--- src/rtl/anton_neopixel_stream_seq_pkg.sv ---
// Shared macros (state encodings, CLOG2, parameter defaults) and types for the neopixel sequencer.
// Optional feature macro used by the top: ANTON_NEOPIXEL_FRAME_COUNT_EN.
`ifndef ANTON_COMMON_VH
`define ANTON_COMMON_VH
`define ENUM_STATE_RESET      1'b0
`define ENUM_STATE_TRANSMIT   1'b1
`define CLOG2(x)              $clog2(x)
`define BUFFER_END_DEFAULT    255
`define RESET_CYCLES_DEFAULT  400
`endif

package anton_neopixel_stream_seq_pkg;

    typedef enum logic {
        ST_RESET    = `ENUM_STATE_RESET,
        ST_TRANSMIT = `ENUM_STATE_TRANSMIT
    } seq_state_e;

endpackage

--- src/rtl/anton_neopixel_latch_timer.sv ---
// Latch-period up-counter: start clears it, enable advances it, done flags the final count.
module anton_neopixel_latch_timer #(
    parameter int RESET_CYCLES = `RESET_CYCLES_DEFAULT
) (
    input  logic clk7mhz,
    input  logic rst,
    input  logic start,
    input  logic enable,
    output logic done
);
    localparam int RST_BITS = `CLOG2(RESET_CYCLES + 1);
    localparam logic [RST_BITS-1:0] CNT_LAST = RST_BITS'(RESET_CYCLES - 1);

    logic [RST_BITS-1:0] cnt_q;
    logic [RST_BITS-1:0] cnt_d;

    // done is combinational so the sequencer can act on the same edge the count wraps
    assign done = enable && !start && (cnt_q == CNT_LAST);

    always_comb begin
        cnt_d = cnt_q;
        if (start) begin
            cnt_d = '0;
        end else if (enable) begin
            cnt_d = done ? '0 : cnt_q + RST_BITS'(1);
        end
    end

    always_ff @(posedge clk7mhz) begin
        if (rst) begin
            cnt_q <= '0;
        end else begin
            cnt_q <= cnt_d;
        end
    end

endmodule

--- src/rtl/anton_neopixel_stream_seq.sv ---
// Neopixel frame sequencer: steps the pixel index during TRANSMIT and times the RESET latch gap.
// Define ANTON_NEOPIXEL_FRAME_COUNT_EN to add the 16-bit frame_count output.
module anton_neopixel_stream_seq
    import anton_neopixel_stream_seq_pkg::*;
#(
    parameter int BUFFER_END   = `BUFFER_END_DEFAULT,
    parameter int RESET_CYCLES = `RESET_CYCLES_DEFAULT,
    localparam int BUFFER_BITS = `CLOG2(BUFFER_END + 1)
) (
    input  logic                   clk7mhz,
    input  logic                   rst,
    input  logic                   reg_ctrl_init,
    input  logic                   reg_ctrl_run,
    input  logic                   reg_ctrl_loop,
    input  logic                   reg_ctrl_32bit,
    input  logic                   stream_bit_of,
    input  logic                   stream_pixel_of,
    output logic                   state,
`ifdef ANTON_NEOPIXEL_FRAME_COUNT_EN
    output logic [15:0]            frame_count,
`endif
    output logic [BUFFER_BITS-1:0] pixel_index,
    output logic                   frame_done,
    output logic                   run_clear
);
    seq_state_e             state_q, state_d;
    logic [BUFFER_BITS-1:0] idx_q, idx_d;
    logic                   frame_done_q, frame_done_d;
    logic                   run_clear_q, run_clear_d;
    logic                   active;
    logic                   timer_start;
    logic                   timer_done;
    logic [BUFFER_BITS-1:0] idx_base;
    logic [BUFFER_BITS-1:0] idx_step;

    assign active = reg_ctrl_run && !reg_ctrl_init;

    // 32-bit mode realigns to a word boundary so a mid-frame mode switch lands on a pixel start
    assign idx_base = reg_ctrl_32bit ? (idx_q & ~BUFFER_BITS'(3)) : idx_q;
    assign idx_step = reg_ctrl_32bit ? BUFFER_BITS'(4) : BUFFER_BITS'(1);

    anton_neopixel_latch_timer #(
        .RESET_CYCLES(RESET_CYCLES)
    ) u_latch_timer (
        .clk7mhz (clk7mhz),
        .rst     (rst),
        .start   (timer_start),
        .enable  (active && (state_q == ST_RESET)),
        .done    (timer_done)
    );

    always_comb begin
        state_d      = state_q;
        idx_d        = idx_q;
        frame_done_d = 1'b0;
        run_clear_d  = 1'b0;
        timer_start  = 1'b0;
        if (reg_ctrl_init) begin
            state_d     = ST_RESET;
            idx_d       = '0;
            timer_start = 1'b1;
        end else if (active) begin
            case (state_q)
                ST_TRANSMIT: begin
                    if (stream_bit_of) begin
                        if (stream_pixel_of) begin
                            state_d     = ST_RESET;
                            idx_d       = '0;
                            timer_start = 1'b1;
                        end else begin
                            idx_d = idx_base + idx_step;
                        end
                    end
                end
                default: begin
                    if (timer_done) begin
                        frame_done_d = 1'b1;
                        if (reg_ctrl_loop) begin
                            state_d = ST_TRANSMIT;
                            idx_d   = '0;
                        end else begin
                            run_clear_d = 1'b1;
                        end
                    end
                end
            endcase
        end
    end

    always_ff @(posedge clk7mhz) begin
        if (rst) begin
            state_q      <= ST_RESET;
            idx_q        <= '0;
            frame_done_q <= 1'b0;
            run_clear_q  <= 1'b0;
        end else begin
            state_q      <= state_d;
            idx_q        <= idx_d;
            frame_done_q <= frame_done_d;
            run_clear_q  <= run_clear_d;
        end
    end

`ifdef ANTON_NEOPIXEL_FRAME_COUNT_EN
    logic [15:0] frame_count_q, frame_count_d;

    assign frame_count_d = frame_done_d ? frame_count_q + 16'd1 : frame_count_q;

    always_ff @(posedge clk7mhz) begin
        if (rst) begin
            frame_count_q <= '0;
        end else begin
            frame_count_q <= frame_count_d;
        end
    end

    assign frame_count = frame_count_q;
`endif

    assign state       = state_q;
    assign pixel_index = idx_q;
    assign frame_done  = frame_done_q;
    assign run_clear   = run_clear_q;

endmodule

--- config.mk ---
export PLATFORM = asap7
export DESIGN_NAME = anton_neopixel_stream_seq
export DESIGN_NICKNAME = d
export VERILOG_FILES = /design/src/rtl/anton_neopixel_stream_seq_pkg.sv /design/src/rtl/anton_neopixel_latch_timer.sv /design/src/rtl/anton_neopixel_stream_seq.sv
export SDC_FILE = /design/constraint.sdc
export NUM_CORES = 1
export LEC_CHECK = 0
export ABC_CLOCK_PERIOD_IN_PS = 595
export BUFFER_PORTS_ARGS = -buffer_cell BUFx2_ASAP7_75t_R
export CAP_MARGIN = 20
export CORE_UTILIZATION = 25
export CORNER = BC
export CTS_CLUSTER_DIAMETER = 10
export DETAILED_ROUTE_END_ITERATION = 7
export PLACE_DENSITY = 0.42
export SLEW_MARGIN = 20
export SYNTH_ARGS = -nofsm -noshare
export SYNTH_HDL_FRONTEND = slang
export SYNTH_SLANG_ARGS = --single-unit
--- constraint.sdc ---
# times in ps, capacitances in fF
create_clock -name clk7mhz -period 595 [get_ports clk7mhz]
set_input_delay 29.75 -clock clk7mhz [delete_from_list [all_inputs] [get_ports clk7mhz]]
set_output_delay 29.75 -clock clk7mhz [all_outputs]
set_load 3 [all_outputs]
Word level (Yosys, flattened, before mapping):

Cells that the tools add are included.
W data, S select, Z words.

* register bits after elaboration: 20
* output and inout port bits: 11

* add/subtract/negate cells: 2
* eq/ne operators: 2
* mux-type cells: 20
* bitwise operators: 3
* reductions and logical operators: 13

Operator list (count)
* $mux W8: 5
* $mux W1: 12
* $add A9 B1 Y9 const B: 1
* $eq A9 B9 Y1 const B: 1
* $mux W9: 1
* $add A8 B3 Y8: 1
* $reduce_or A5 Y1: 1
* $logic_and A1 B1 Y1: 4
* $reduce_and A4 Y1: 1
* $reduce_bool A2 Y1: 2
* $reduce_or A2 Y1: 2
* $reduce_or A4 Y1: 1
* $mux W3: 1
* $not A1 Y1: 3
* $logic_not A1 Y1: 2
* $mux W2: 1
* $ne A2 B2 Y1 const B: 1

Longest topological paths before layout:

Gate-level depths: netlist of the first run.

* word-level depth: 10
* mapped depth: 5
* depth with buffers taken out: 5

Hierarchy:

A second synthesis of the first run with hierarchy kept.

* cells, all modules: 123
* area total of the unflattened synthesis: 15.396 µm²

Modules (own cells, without submodules)
* anton_neopixel_stream_seq: instances 1, cells each 76, area an instance 9.215 µm²
* anton_neopixel_latch_timer: instances 1, cells each 47, area an instance 6.182 µm²

Least setup slack after synthesis of the first run:

No wires, ideal clock.

* path type: reg-to-reg
* start: register state_q, in the netlist state
* end: register u_latch_timer.cnt_q[7]
* setup time: 15.0 ps
* arrival: 182.9 ps
* data required time: 580.0 ps
* setup slack: 397.1 ps
* stages on the path, launching flop included: 6
* buffers on the path: 0
* clock period less this slack: 197.9 ps
* cell sequence: DFFHQNx1 -> INVx4 -> OR4x2 -> OR5x1 -> XOR2x2 -> AND2x2

* word-level cells in the longest chain between the ends: 7
* elaborated cells on any way between the ends: 10

Ends and longest elaborated chain
* start, declared: RTL line anton_neopixel_stream_seq.sv:26 `seq_state_e state_q, state_d;`
* start signal, assigned: RTL line anton_neopixel_stream_seq.sv:97 `state_q <= state_d;`
* $mux W1: RTL line anton_neopixel_stream_seq.sv:63 `case (state_q)`
* $mux W1: RTL line anton_neopixel_stream_seq.sv:62 `end else if (active) begin`
* $mux W1: RTL line anton_neopixel_stream_seq.sv:58 `if (reg_ctrl_init) begin`
* $logic_not A1 Y1: RTL line anton_neopixel_latch_timer.sv:18 `assign done = enable && !start && (cnt_q == CNT_LAST);`
* $logic_and A1 B1 Y1 (2 in a row): RTL line anton_neopixel_latch_timer.sv:18
* $mux W9: RTL line anton_neopixel_latch_timer.sv:25 `cnt_d = done ? '0 : cnt_q + RST_BITS'(1);`
* end signal, assigned: RTL line anton_neopixel_latch_timer.sv:33 `cnt_q <= cnt_d;`
* end, declared: RTL line anton_neopixel_latch_timer.sv:14 `logic [RST_BITS-1:0] cnt_q;`

Parallel ways exist; a longest one is shown, timed or not.
A chain may end at the register's enable or synchronous reset.

Worst setup path in the final report of the first run:

Ends and elaborated chain as after synthesis.

==> summary.md, run 1 <==
| Metric | Value |
|---|---|
| Layout cell share with drive strength beyond 1 | `0.343` |
| Syn avg cell area | `about 0.13 um^2` |
| DRC viols | `0` |
| Worst EP required | `approximately 630 ps` |
| Logic gate share of total power | `0.055` |
| XOR/XNOR share of the synthesized area | `0.0325` |
| Root Driver | `BUFx2` |
| Status | `completed` |
| Gr usage total | `0.0360` |
| Worst-path clk slew | `about 26 ps` |
| Syn. warnings | `1` |
| Critical R2R Capture | `u_latch_timer.cnt_q[7]$_SDFFE_PP0P_` |
| Final worst path period share | `0.331` |
| M2 Wirelength | `around 120 um` |
| Worst hold stages | `2` |
| Top Family by Delay on Critical Path | `simple AND/OR/NAND/NOR gates` |
| Hold WC Path Type | `input port to flip-flop` |
| Rows | `28` |
| Post-synth top area cell | `DFFHQNx1` |
| Hold EP | `frame_done$_SDFF_PP0_` |
| Die H | `around 9.7 um` |
| Setup CP Type | `flip-flop to flip-flop` |
| Crit-path slowest cell | `DFFHQNx1` |
| Via density | `about 5.3` |
| First-pass DRT Iterations | `2` |
| Routed Antenna Nets | `0` |
| Length in cells of the worst reg-to-reg path | `5` |
| Vias post-DR | `between 900 and 1,000` |
| Detail Placement HPWL | `between 200 and 250 um` |
| Drt wl/cell | `1.36 um` |
| Synth top area cells | `DFFHQNx1 (39%), AND3x1 (5.3%), INVx1 (4.7%)` |
| Slowest stage delay, CP | `between 50 and 60 ps` |
| Largest net degree at the start of global routing | `12` |
| GR Layer Usage M3 | `0.0612` |
| Post-CTS Hold Buffers | `0` |
| Worst-Skew Late Latency | `~35 ps` |
| 1st-iter DRT viols | `17` |
| Synthesized flop and latch total | `20` |
| Worst-path fanout max | `6` |
| Switching Share | `0.237` |
| Main combinational cell family by area after synthesis | `simple AND/OR/NAND/NOR gates` |
| Sink Count | `20` |
| Switching power | `0.0196 mW` |
| First-pass GRT wire length | `about 440 um` |
| Pint | `0.0630 mW` |
| Setup Skew | `approximately 2.6 ps` |
| Syn_nets | `about 120` |
| TritonCTS clock tree | `done` |
| M2 Use GR | `0.0836` |
| F_max | `5080 MHz` |
| Core Util, Final | `0.313` |
| Total grt overflow | `0` |
| Setup crit start kind | `flip-flop` |
| Count of cell types in the netlist | `26` |
| # resized after CTS | `0` |
| Post-synth top area share | `0.394` |
| Die ar. | `roughly 94 um^2` |
| Gr busiest metal | `M2` |
| CTS Buf Count | `3` |
| Simple-Gate Fraction of Synth Area | `0.341` |
| LEAKAGE | `10.3 nW` |
| H-tree lvl count | `1` |
| Sequential-to-total area share from yosys stat | `0.394` |
| Mapped Cells | `around 110` |
| Core Footprint | `57.6 um^2` |
| Worst-margin pin slew | `49.5 ps` |
| RSZ-0062 raised after global routing | `false` |
| Worst hold margin | `roughly 1.8 ps` |
| M3 routed WL | `roughly 110 um` |
| Setup_tns | `0 ps` |
| Setup WS pre-CTS | `slightly below 400 ps` |
| Maxcap violations | `0` |
| WP buf/inv | `1` |
| Compound-Gate Fraction of Synth Area | `0.174` |
| Final Net Count | `approximately 140` |
| Critical-path cell list | `INVx4 > OR4x2 > OR5x1 > XOR2x2 > AND2x2` |
| Starting Density | `0.257` |
| Mapped Area | `14.8 um^2` |
| WL final | `around 260 um` |
| Vias in the first global route | `around 1,000` |
| # fillers | `277` |
| Stages on worst setup path | `5` |
| Setup violators final | `0` |
| DR WL M4 | `10 um` |
| Clock share of power | `0.333` |
| Post-Place Cells | `between 150 and 200` |
| P&R area growth vs syn | `21.7%` |
| Pins Over Slew Limit | `0` |
| Sequential share of power | `0.612` |
| Antenna diode count | `0` |
| Placer Congestion | `0.511` |
| Worst Hold Launch | `rst` |
| Final WS setup | `~400 ps` |
| Maximum buffer depth of the clock tree | `2` |
| Slew Limit Headroom | `0.845` |
| GRT M4 Usage | `0.0143` |
| Power Density | `around 4600 nW/um^2` |
| Final std cells w/o fill | `190` |
| Post-CTS Setup Bufs | `0` |
| Die width | `~9.7 um` |
| I/O Buffers | `18` |
| Worst EP arrival | `roughly 230 ps` |
| Worst R2R Setup Slack | `398 ps` |
| Worst r2r src | `state$_SDFFE_PP0P_` |
| Min Tclk post-route | `approximately 200 ps` |
| VDD IR max | `roughly 0.76 mV` |
| Final hold vios | `0` |
| Adder-Cell Fraction of Synth Area | `0` |
| Num ports | `19` |
| Crit. End Element | `flip-flop` |
-- layout make-up --
cell class | instances | area [um^2] | share of cell area
Clock buffer | 4 | 0.335 | 0.0186
Inverter | 17 | 0.787 | 0.0437
Multi-Input combinational cell | 75 | 8.11 | 0.450
Sequential cell | 20 | 5.83 | 0.324
Tap cell | 56 | 1.63 | 0.0907
Timing Repair Buffer | 18 | 1.31 | 0.0729
-- logic make-up after synthesis --
group | count (synthesis)
XOR/XNOR | 3
AO/OA/AOI/OAI | 20
buffers and inverters | 18
AND/OR/NAND/NOR | 52
flip-flops | 20
-- cell usage after synthesis, drive strengths merged --
master / count
NOR3: 2
NAND3: 1
OR3: 7
OA211: 3
OA22: 1
DFFHQN: 20
BUF: 1
INV: 17
OA31: 1
NAND2: 6
AND4: 3
XOR2: 3
AND3: 10
OR2: 5
AND2: 5
AOI21: 4
AO31: 2
NOR2: 4
OR5: 2
OR4: 7
OAI21: 5
AO21: 4
-- per-stage QoR --
stage	instance area (um^2)	total power, mW
final	18.0	0.0826
after global routing	18.0	0.0851
after CTS	18.0	0.0833
after detailed placement	17.7	0.0572
after global placement	17.7	0.0572
after floorplan	14.8	0.0552
-- registers in the layout (all words and copies together), names as in the netlist --
name                 flops
u_latch_timer.cnt_q      9
pixel_index              8
frame_done               1
run_clear                1
state                    1
-- power groups by stage --
stage	Sequential, mW	Clock, mW	Combinational, mW
floorplan	0.0526	0	0.00261
global placement	0.0526	0	0.00462
detailed placement	0.0526	0	0.00457
CTS	0.0505	0.0282	0.00460
global route	0.0506	0.0297	0.00486
finish	0.0505	0.0275	0.00457
-- how the worst max path moves through the flow --
stage	start	end	slack (ps)
detailed placement	state$_SDFFE_PP0P_	u_latch_timer.cnt_q[7]$_SDFFE_PP0P_	394
floorplan	state$_SDFFE_PP0P_	u_latch_timer.cnt_q[7]$_SDFFE_PP0P_	397
finish	state$_SDFFE_PP0P_	u_latch_timer.cnt_q[7]$_SDFFE_PP0P_	398
global placement	state$_SDFFE_PP0P_	u_latch_timer.cnt_q[7]$_SDFFE_PP0P_	396
global route	state$_SDFFE_PP0P_	u_latch_timer.cnt_q[7]$_SDFFE_PP0P_	392
CTS	state$_SDFFE_PP0P_	u_latch_timer.cnt_q[7]$_SDFFE_PP0P_	398
-- layout by cell type, fill, tap and decap left out, types with 3 or more instances in the layout --
| master | count |
|---|---|
| AND2x2 | 5 |
| AO21x1 | 4 |
| XOR2x2 | 3 |
| OA211x2 | 3 |
| DFFHQNx1 | 20 |
| INVx1 | 16 |
| BUFx2 | 21 |
| OAI21x1 | 5 |
| OR4x1 | 5 |
| NOR2x1 | 4 |
| AND4x1 | 3 |
| AND3x1 | 9 |
| OR3x1 | 7 |
| NAND2x1 | 6 |
| AOI21x1 | 4 |
| OR2x2 | 4 |
-- layer usage --
metal	share of wire	up-vias
M5	0.054	0
M1	-	435
M4	0.039	16
M6	0	0
M7	0	-
M2	0.47	515
M3	0.43	32
No activity file was read; power rests on OpenSTA's default activity.
==> inputs of run 2 (changes only) <==
--- a/config.mk
+++ b/config.mk
@@ -5,7 +5,8 @@
 export SDC_FILE = /design/constraint.sdc
 export NUM_CORES = 1
 export LEC_CHECK = 0
-export ABC_CLOCK_PERIOD_IN_PS = 595
+export ABC_AREA = 1
+export ABC_CLOCK_PERIOD_IN_PS = 180
 export BUFFER_PORTS_ARGS = -buffer_cell BUFx2_ASAP7_75t_R
 export CAP_MARGIN = 20
 export CORE_UTILIZATION = 25
==> constraint.sdc (replaced) <==
# times in ps, capacitances in fF
create_clock -name clk7mhz -period 180 [get_ports clk7mhz]
set_input_delay 9 -clock clk7mhz [delete_from_list [all_inputs] [get_ports clk7mhz]]
set_output_delay 9 -clock clk7mhz [all_outputs]
set_load 3 [all_outputs]
==> run 2 against run 1 <==
Against the previous run:
- clock power grew to 3.4 times the previous value
- core utilization grew 0.88 points
- sequential power grew to 3.3 times the previous value
- largest power group unchanged
==> summary.md, run 2 <==
| Metric | Value |
|---|---|
| Pins Over Slew Limit | `0 (unchanged)` |
| Syn avg cell area | `0.122 um^2 (was 0.131 um^2)` |
| VDD IR max | `2.49 mV (was 0.758 mV)` |
| Synth top area cells | `DFFHQNx1 (31%), NAND2x1 (10%), AOI21x1 (9.2%) (was DFFHQNx1 (39%), AND3x1 (5.3%), INVx1 (4.7%))` |
| Top FF cell, synth | `DFFHQNx1 (unchanged)` |
| Die width | `10.7 um (was 9.69 um)` |
| CTS Buf Count | `3 (unchanged)` |
| Routed Antenna Nets | `0 (unchanged)` |
| Sink Count | `20 (unchanged)` |
| TritonCTS clock tree | `done (unchanged)` |
| Rows | `32 (was 28)` |
| Length in cells of the worst reg-to-reg path | `8 (was 5)` |
| Sequential-to-total area share from yosys stat | `0.305 (was 0.394)` |
| # resized after CTS | `0 (unchanged)` |
| Detail Placement HPWL | `280 um (was 203 um)` |
| Power Density | `11,700 nW/um^2 (was 4590 nW/um^2)` |
| Worst hold stages | `4 (was 2)` |
| Worst EP arrival | `205 ps (was 227 ps)` |
| DRC viols | `0 (unchanged)` |
| Crit. End Element | `flip-flop (unchanged)` |
| Synthesized flop and latch total | `20 (unchanged)` |
| Register with the most flip-flops | `u_latch_timer.cnt_q (unchanged)` |
| Worst-path fanout max | `5 (was 6)` |
| Final Net Count | `205 (was 143)` |
| Setup CP Type | `flip-flop to flip-flop (unchanged)` |
| Post-synth top cells | `INVx1 (23), NAND2x1 (22), DFFHQNx1 (20), AOI21x1 (15), NOR2x1 (14) (was DFFHQNx1 (20), INVx1 (16), AND3x1 (9), OR3x1 (7), NAND2x1 (6))` |
| Die ar. | `115 um^2 (was 94.0 um^2)` |
| Worst EP required | `215 ps (was 625 ps)` |
| Core Footprint | `75.1 um^2 (was 57.6 um^2)` |
| Worst R2R Setup Slack | `9 ps (was 398 ps)` |
| H-tree lvl count | `1 (unchanged)` |
| Maximum buffer depth of the clock tree | `2 (unchanged)` |
| Worst-margin pin slew | `41.2 ps (was 49.5 ps)` |
| Most frequent cells in the layout | `BUFx2 (24), INVx1 (22), NAND2x1 (22) (was BUFx2 (21), DFFHQNx1 (20), INVx1 (16))` |
| Status | `completed (unchanged)` |
| Worst-path clk slew | `27 ps (was 26 ps)` |
| RSZ-0062 raised after global routing | `false (unchanged)` |
| Gr usage total | `0.0381 (was 0.0360)` |
| First-pass DRT Iterations | `3 (was 2)` |
| M3 routed WL | `152 um (was 111 um)` |
| Starting Density | `0.254 (was 0.257)` |
| Post-Place Cell Area | `23.1 um^2 (was 17.7 um^2)` |
| Syn_nets | `165 (was 121)` |
| Setup crit start kind | `flip-flop (unchanged)` |
| Setup Skew | `2.40 ps (was 2.55 ps)` |
| Setup violators final | `0 (unchanged)` |
| Max reg flops | `9 (unchanged)` |
| Top-count cell post-synth | `INVx1 (was DFFHQNx1)` |
| DR WL M4 | `18 um (was 10 um)` |
| Total grt overflow | `0 (unchanged)` |
| Worst r2r src | `u_latch_timer.cnt_q[1]$_SDFFE_PP0P_ (was state$_SDFFE_PP0P_)` |
| Slew Limit Headroom | `0.871 (was 0.845)` |
| Hold EP | `run_clear$_SDFF_PP0_ (was frame_done$_SDFF_PP0_)` |
| Syn. warnings | `1 (unchanged)` |
| M2 Wirelength | `151 um (was 122 um)` |
| Worst hold margin | `4.58 ps (was 1.79 ps)` |
| Asr flop ratio synth | `0 (unchanged)` |
| Post-route cell area | `24.2 um^2 (was 18.0 um^2)` |
| Min Tclk post-route | `171 ps (was 197 ps)` |
| Hold WC Path Type | `input port to flip-flop (unchanged)` |
| Final worst path period share | `0.947 (was 0.331)` |
| Vias post-DR | `1,326 (was 998)` |
| LEAKAGE | `15.3 nW (was 10.3 nW)` |
| Largest net degree at the start of global routing | `12 (unchanged)` |
| 1st-iter DRT viols | `18 (was 17)` |
| I/O Buffers | `18 (unchanged)` |
| Critical R2R Capture | `pixel_index[6]$_SDFFE_PP0P_ (was u_latch_timer.cnt_q[7]$_SDFFE_PP0P_)` |
| Multi-input gate area | `11.6 um^2 (was 8.11 um^2)` |
| Worst setup startpoint | `u_latch_timer.cnt_q[1]$_SDFFE_PP0P_ (was state$_SDFFE_PP0P_)` |
| Post-synth top area share | `0.305 (was 0.394)` |
| Drt wl/cell | `1.28 um (was 1.36 um)` |
| First-pass GRT wire length | `566 um (was 443 um)` |
| WL final | `333 um (was 259 um)` |
| Root Driver | `BUFx2 (unchanged)` |
| Via density | `5.10 (was 5.25)` |
| Layout cell share with drive strength beyond 1 | `0.347 (was 0.343)` |
| Final hold vios | `0 (unchanged)` |
| Count of cell types in the netlist | `22 (was 26)` |
| Num ports | `19 (unchanged)` |
| Die H | `10.7 um (was 9.69 um)` |
| Worst-Skew Late Latency | `35 ps (about the same)` |
| Worst Hold Launch | `reg_ctrl_loop (was rst)` |
| Most common cell after layout, fill and taps aside | `BUFx2 (unchanged)` |
| Mapped Area | `19.1 um^2 (was 14.8 um^2)` |
| # fillers | `381 (was 277)` |
| P&R area growth vs syn | `26.4% (was 21.7%)` |
| Antenna diode count | `0 (unchanged)` |
| Placer Congestion | `0.550 (was 0.511)` |
| F_max | `5860 MHz (was 5080 MHz)` |
| Maxcap violations | `0 (unchanged)` |
| Vias in the first global route | `1,331 (was 1,006)` |
| Register Area | `5.85 um^2 (was 5.83 um^2)` |
| Post-synth top area cell | `DFFHQNx1 (unchanged)` |
| Mapped Cells | `157 (was 113)` |
[run 2: changes by cell type after synthesis, moves of 3 or more]
cell,delta
NAND3x1,+9
INVx2,+5
INVx1,+7
NOR2x1,+10
AOI21x1,+11
AND4x1,-3
OR3x1,-7
OR4x1,-5
AND3x1,+4
OR2x2,-3
NAND2x1,+16
[run 2: worst max-delay path by stage]
stage / cells after the start / endpoint / slack, ps
after floorplan: 7 / pixel_index[2]$_SDFFE_PP0P_ / -3
after global placement: 8 / pixel_index[0]$_SDFFE_PP0P_ / 7
after detailed placement: 8 / pixel_index[1]$_SDFFE_PP0P_ / 5
after CTS: 8 / pixel_index[1]$_SDFFE_PP0P_ / 3
after global routing: 7 / pixel_index[7]$_SDFFE_PP0P_ / 5
final: 8 / pixel_index[6]$_SDFFE_PP0P_ / 9
[run 2: routing by layer]
layer,vias to the layer above,part of all wire,track usage
M1,571,-,-
M2,705,0.45,0.0888
M3,37,0.46,0.0713
M4,13,0.054,0.0129
M5,0,0.033,0.0134
M6,0,0,0
M7,-,0,0
[run 2: worst max-delay path: stages (launching register included)]
cell and delay [ps]:
DFFHQNx1 48, NOR2x2 16, NAND2x2 15, NOR2x2 18
NAND3x2 18, NAND2x2 15, BUFx6f 18, NAND2x1 11
AOI21x1 7
[run 2: repair_timing]
item	CTS	global route
setup buffers	0	5
hold buffers	3	0
hold endpoints to repair	2	0
setup endpoints to repair	0	4
[run 2: cells by family after synthesis]
group,Yosys count,share of synthesized area
AOI/OAI and AO/OA,28,0.165
xor gates and xnor gates,3,0.0252
buffers and inverters,32,0.0870
DFF,20,0.305
and+or+nand+nor,74,0.418
[run 2: stage by stage]
step / instances / TNS (ps) / total power [mW] / utilization / setup slack [ps]
finish: 260 / 0 / 0.282 / 0.322 / 9.47
global route: 260 / 0 / 0.291 / 0.322 / 4.72
CTS: 255 / 0 / 0.284 / 0.315 / 2.86
detailed placement: 248 / 0 / 0.195 / 0.308 / 4.73
global placement: 248 / 0 / 0.195 / 0.308 / 6.87
floorplan: 157 / -11.7 / 0.187 / - / -3.01
[run 2: area by class of cell]
cell class,count,area share
multi-input combinational,105,0.481
sequential,20,0.242
timing repair buffer,38,0.127
tap,64,0.0772
inverter,29,0.0585
clock buffer,4,0.0139
[run 2: power breakdown]
| group | leakage (nW) | switching (mW) | total, mW | internal [mW] |
|---|---|---|---|---|
| Clock | 0.217 | 0.0561 | 0.0922 | 0.0361 |
| Sequential | 3.35 | 0.000398 | 0.167 | 0.167 |
| Combinational | 11.7 | 0.0134 | 0.0226 | 0.00925 |
==> inputs of run 3 (changes only) <==
--- a/config.mk
+++ b/config.mk
@@ -9,11 +9,13 @@
 export ABC_CLOCK_PERIOD_IN_PS = 180
 export BUFFER_PORTS_ARGS = -buffer_cell BUFx2_ASAP7_75t_R
 export CAP_MARGIN = 20
+export CELL_PAD_IN_SITES_DETAIL_PLACEMENT = 1
+export CELL_PAD_IN_SITES_GLOBAL_PLACEMENT = 2
 export CORE_UTILIZATION = 25
 export CORNER = BC
 export CTS_CLUSTER_DIAMETER = 10
 export DETAILED_ROUTE_END_ITERATION = 7
-export PLACE_DENSITY = 0.42
+export PLACE_DENSITY = 0.59
 export SLEW_MARGIN = 20
 export SYNTH_ARGS = -nofsm -noshare
 export SYNTH_HDL_FRONTEND = slang
==> run 3 against run 2 <==
Against the previous run:
- critical path depth unchanged
- core utilization increased by 0.078 points
- clock skew increased by 0.21 ps
- die area unchanged
- final area increased by 0.24%
- non-clock buffer count unchanged
- flip-flop and latch count unchanged
- register-to-register slack about the same
- sequential share of layout area decreased by 0.058 points
- count of clock-buffer cells in the layout unchanged
==> summary.md, run 3 (synthesis gave the netlist of run 2 again) <==
| Metric | Value |
|---|---|
| First-pass DRT Iterations | `2 (was 3)` |
| Num ports | `19 (unchanged)` |
| Maximum buffer depth of the clock tree | `2 (unchanged)` |
| Core Util, Final | `0.322 (about the same)` |
| Antenna diode count | `0 (unchanged)` |
| Register with the most flip-flops | `u_latch_timer.cnt_q (unchanged)` |
| Die width | `10.7 um (unchanged)` |
| Crit. End Element | `flip-flop (unchanged)` |
| F_max | `5890 MHz (was 5860 MHz)` |
| Power Density | `11,600 nW/um^2 (was 11,700 nW/um^2)` |
| DRC viols | `0 (unchanged)` |
| Most frequent cells in the layout | `BUFx2 (24), INVx1 (22), NAND2x1 (22) (unchanged)` |
| Critical Path End | `pixel_index[3]$_SDFFE_PP0P_ (was pixel_index[6]$_SDFFE_PP0P_)` |
| Post-route cell area | `24.2 um^2 (about the same)` |
| Setup violators final | `0 (unchanged)` |
| Slew Limit Headroom | `0.871 (about the same)` |
| VDD IR max | `2.67 mV (was 2.49 mV)` |
| Largest net degree at the start of global routing | `12 (unchanged)` |
| P&R area growth vs syn | `26.7% (was 26.4%)` |
| Post-Place Cell Area | `23.0 um^2 (was 23.1 um^2)` |
| Gr usage total | `0.0417 (was 0.0381)` |
| Worst hold margin | `3.74 ps (was 4.58 ps)` |
| Setup_tns | `0 ps (unchanged)` |
| DR WL M4 | `22 um (was 18 um)` |
| Layout cell share with drive strength beyond 1 | `0.347 (unchanged)` |
| First-pass GRT wire length | `605 um (was 566 um)` |
| Pins Over Slew Limit | `0 (unchanged)` |
| Critical R2R Capture | `pixel_index[3]$_SDFFE_PP0P_ (was pixel_index[6]$_SDFFE_PP0P_)` |
| Routed Antenna Nets | `0 (unchanged)` |
| Worst-path clk slew | `27 ps (about the same)` |
| Worst setup startpoint | `u_latch_timer.cnt_q[6]$_SDFFE_PP0P_ (was u_latch_timer.cnt_q[1]$_SDFFE_PP0P_)` |
| Die H | `10.7 um (unchanged)` |
| # resized after CTS | `0 (unchanged)` |
| Worst-Skew Late Latency | `35 ps (about the same)` |
| 1st-iter DRT viols | `19 (was 18)` |
| Max reg flops | `9 (unchanged)` |
| Worst R2R Setup Slack | `10 ps (was 9 ps)` |
| Final worst path period share | `0.943 (was 0.947)` |
| Worst-path fanout max | `5 (unchanged)` |
| Length in cells of the worst reg-to-reg path | `8 (unchanged)` |
| Status | `completed (unchanged)` |
| Vias in the first global route | `1,363 (was 1,331)` |
| Setup CP Type | `flip-flop to flip-flop (unchanged)` |
| LEAKAGE | `15.4 nW (was 15.3 nW)` |
| Setup crit start kind | `flip-flop (unchanged)` |
| Drt wl/cell | `1.35 um (was 1.28 um)` |
| Core Footprint | `75.1 um^2 (unchanged)` |
| CTS Buf Count | `3 (unchanged)` |
| Worst-margin pin slew | `41.4 ps (was 41.2 ps)` |
| Setup WS pre-CTS | `7.05 ps (was 4.73 ps)` |
| Sink Count | `20 (unchanged)` |
| Maxcap violations | `0 (unchanged)` |
| M3 routed WL | `164 um (was 152 um)` |
| Final WS setup | `10.3 ps (was 9.47 ps)` |
| Worst EP arrival | `195 ps (was 205 ps)` |
| Root Driver | `BUFx2 (unchanged)` |
| Starting Density | `0.254 (unchanged)` |
| Rows | `32 (unchanged)` |
| TritonCTS clock tree | `done (unchanged)` |
| Min Tclk post-route | `170 ps (was 171 ps)` |
| H-tree lvl count | `1 (unchanged)` |
| Most common cell after layout, fill and taps aside | `BUFx2 (unchanged)` |
| Worst r2r src | `u_latch_timer.cnt_q[6]$_SDFFE_PP0P_ (was u_latch_timer.cnt_q[1]$_SDFFE_PP0P_)` |
| RSZ-0062 raised after global routing | `false (unchanged)` |
| Final hold vios | `0 (unchanged)` |
| Total grt overflow | `0 (unchanged)` |
| I/O Buffers | `18 (unchanged)` |
| Via density | `5.05 (was 5.10)` |
| Placer Congestion | `0.509 (was 0.550)` |
| Detail Placement HPWL | `300 um (was 280 um)` |
| M2 Wirelength | `154 um (was 151 um)` |
| Hold WC Path Type | `input port to flip-flop (unchanged)` |
| Worst EP required | `205 ps (was 215 ps)` |
| Vias post-DR | `1,312 (was 1,326)` |
| WL final | `351 um (was 333 um)` |
| Setup Skew | `2.61 ps (was 2.40 ps)` |
| Final Net Count | `205 (unchanged)` |
| Die ar. | `115 um^2 (unchanged)` |
run 3: changes by cell type in the layout (fill, tap and decap cells not counted):
cell    previous run  this run
BUFx3             16        15
BUFx6f             1         2
run 3: how the worst min path moves through the flow:
stage,startpoint,endpoint,slack (ps),depth (start not counted)
after floorplan,rst,frame_done$_SDFF_PP0_,7,1
after global placement,rst,frame_done$_SDFF_PP0_,23,2
after detailed placement,rst,frame_done$_SDFF_PP0_,24,2
after CTS,reg_ctrl_loop,run_clear$_SDFF_PP0_,3,4
after global routing,reg_ctrl_loop,run_clear$_SDFF_PP0_,4,4
final,reg_ctrl_loop,run_clear$_SDFF_PP0_,4,4
run 3: report_power, final:
part	switching [mW]	internal [mW]	total (mW)
logic	0.0134	0.00926	0.0227
clock network	0.0543	0.0361	0.0904
registers	0.000397	0.167	0.167
run 3: final cells by class:
class / instances / area, um^2
Inverter: 29 / 1.41
Sequential cell: 20 / 5.85
Multi-Input combinational cell: 105 / 11.6
Fill cell: 432 / 50.9
Tap cell: 64 / 1.87
Clock buffer: 4 / 0.335
Timing Repair Buffer: 38 / 3.13
run 3: timing repair:
item,4_1_cts,5_1_grt
hold buffers,3,0
endpoints found under the setup margin,0,4
endpoints found under the hold margin,2,0
setup buffers,0,6
run 3: routing by layer:
metal | up-vias | share of wire | global-route usage
M1 | 571 | - | -
M2 | 693 | 0.44 | 0.0993
M3 | 39 | 0.47 | 0.0782
M4 | 9 | 0.063 | 0.0115
M5 | 0 | 0.028 | 0.0149
M6 | 0 | 0 | 0
M7 | - | 0 | 0
run 3: metrics by stage:
stage	std cells	power (mW)
2_1_floorplan	157	0.187
3_3_place_gp	247	0.195
3_5_place_dp	247	0.195
4_1_cts	254	0.283
5_1_grt	260	0.288
6_report	260	0.280
run 3: worst max-delay path, cell delays in order (launching register included):
cell and delay (ps):
DFFHQNx1 43, INVx1 13, NOR2x1 9, AND3x1 28
NAND3x2 12, NAND2x2 18, BUFx3 19, NAND2x1 7
AOI21x1 9
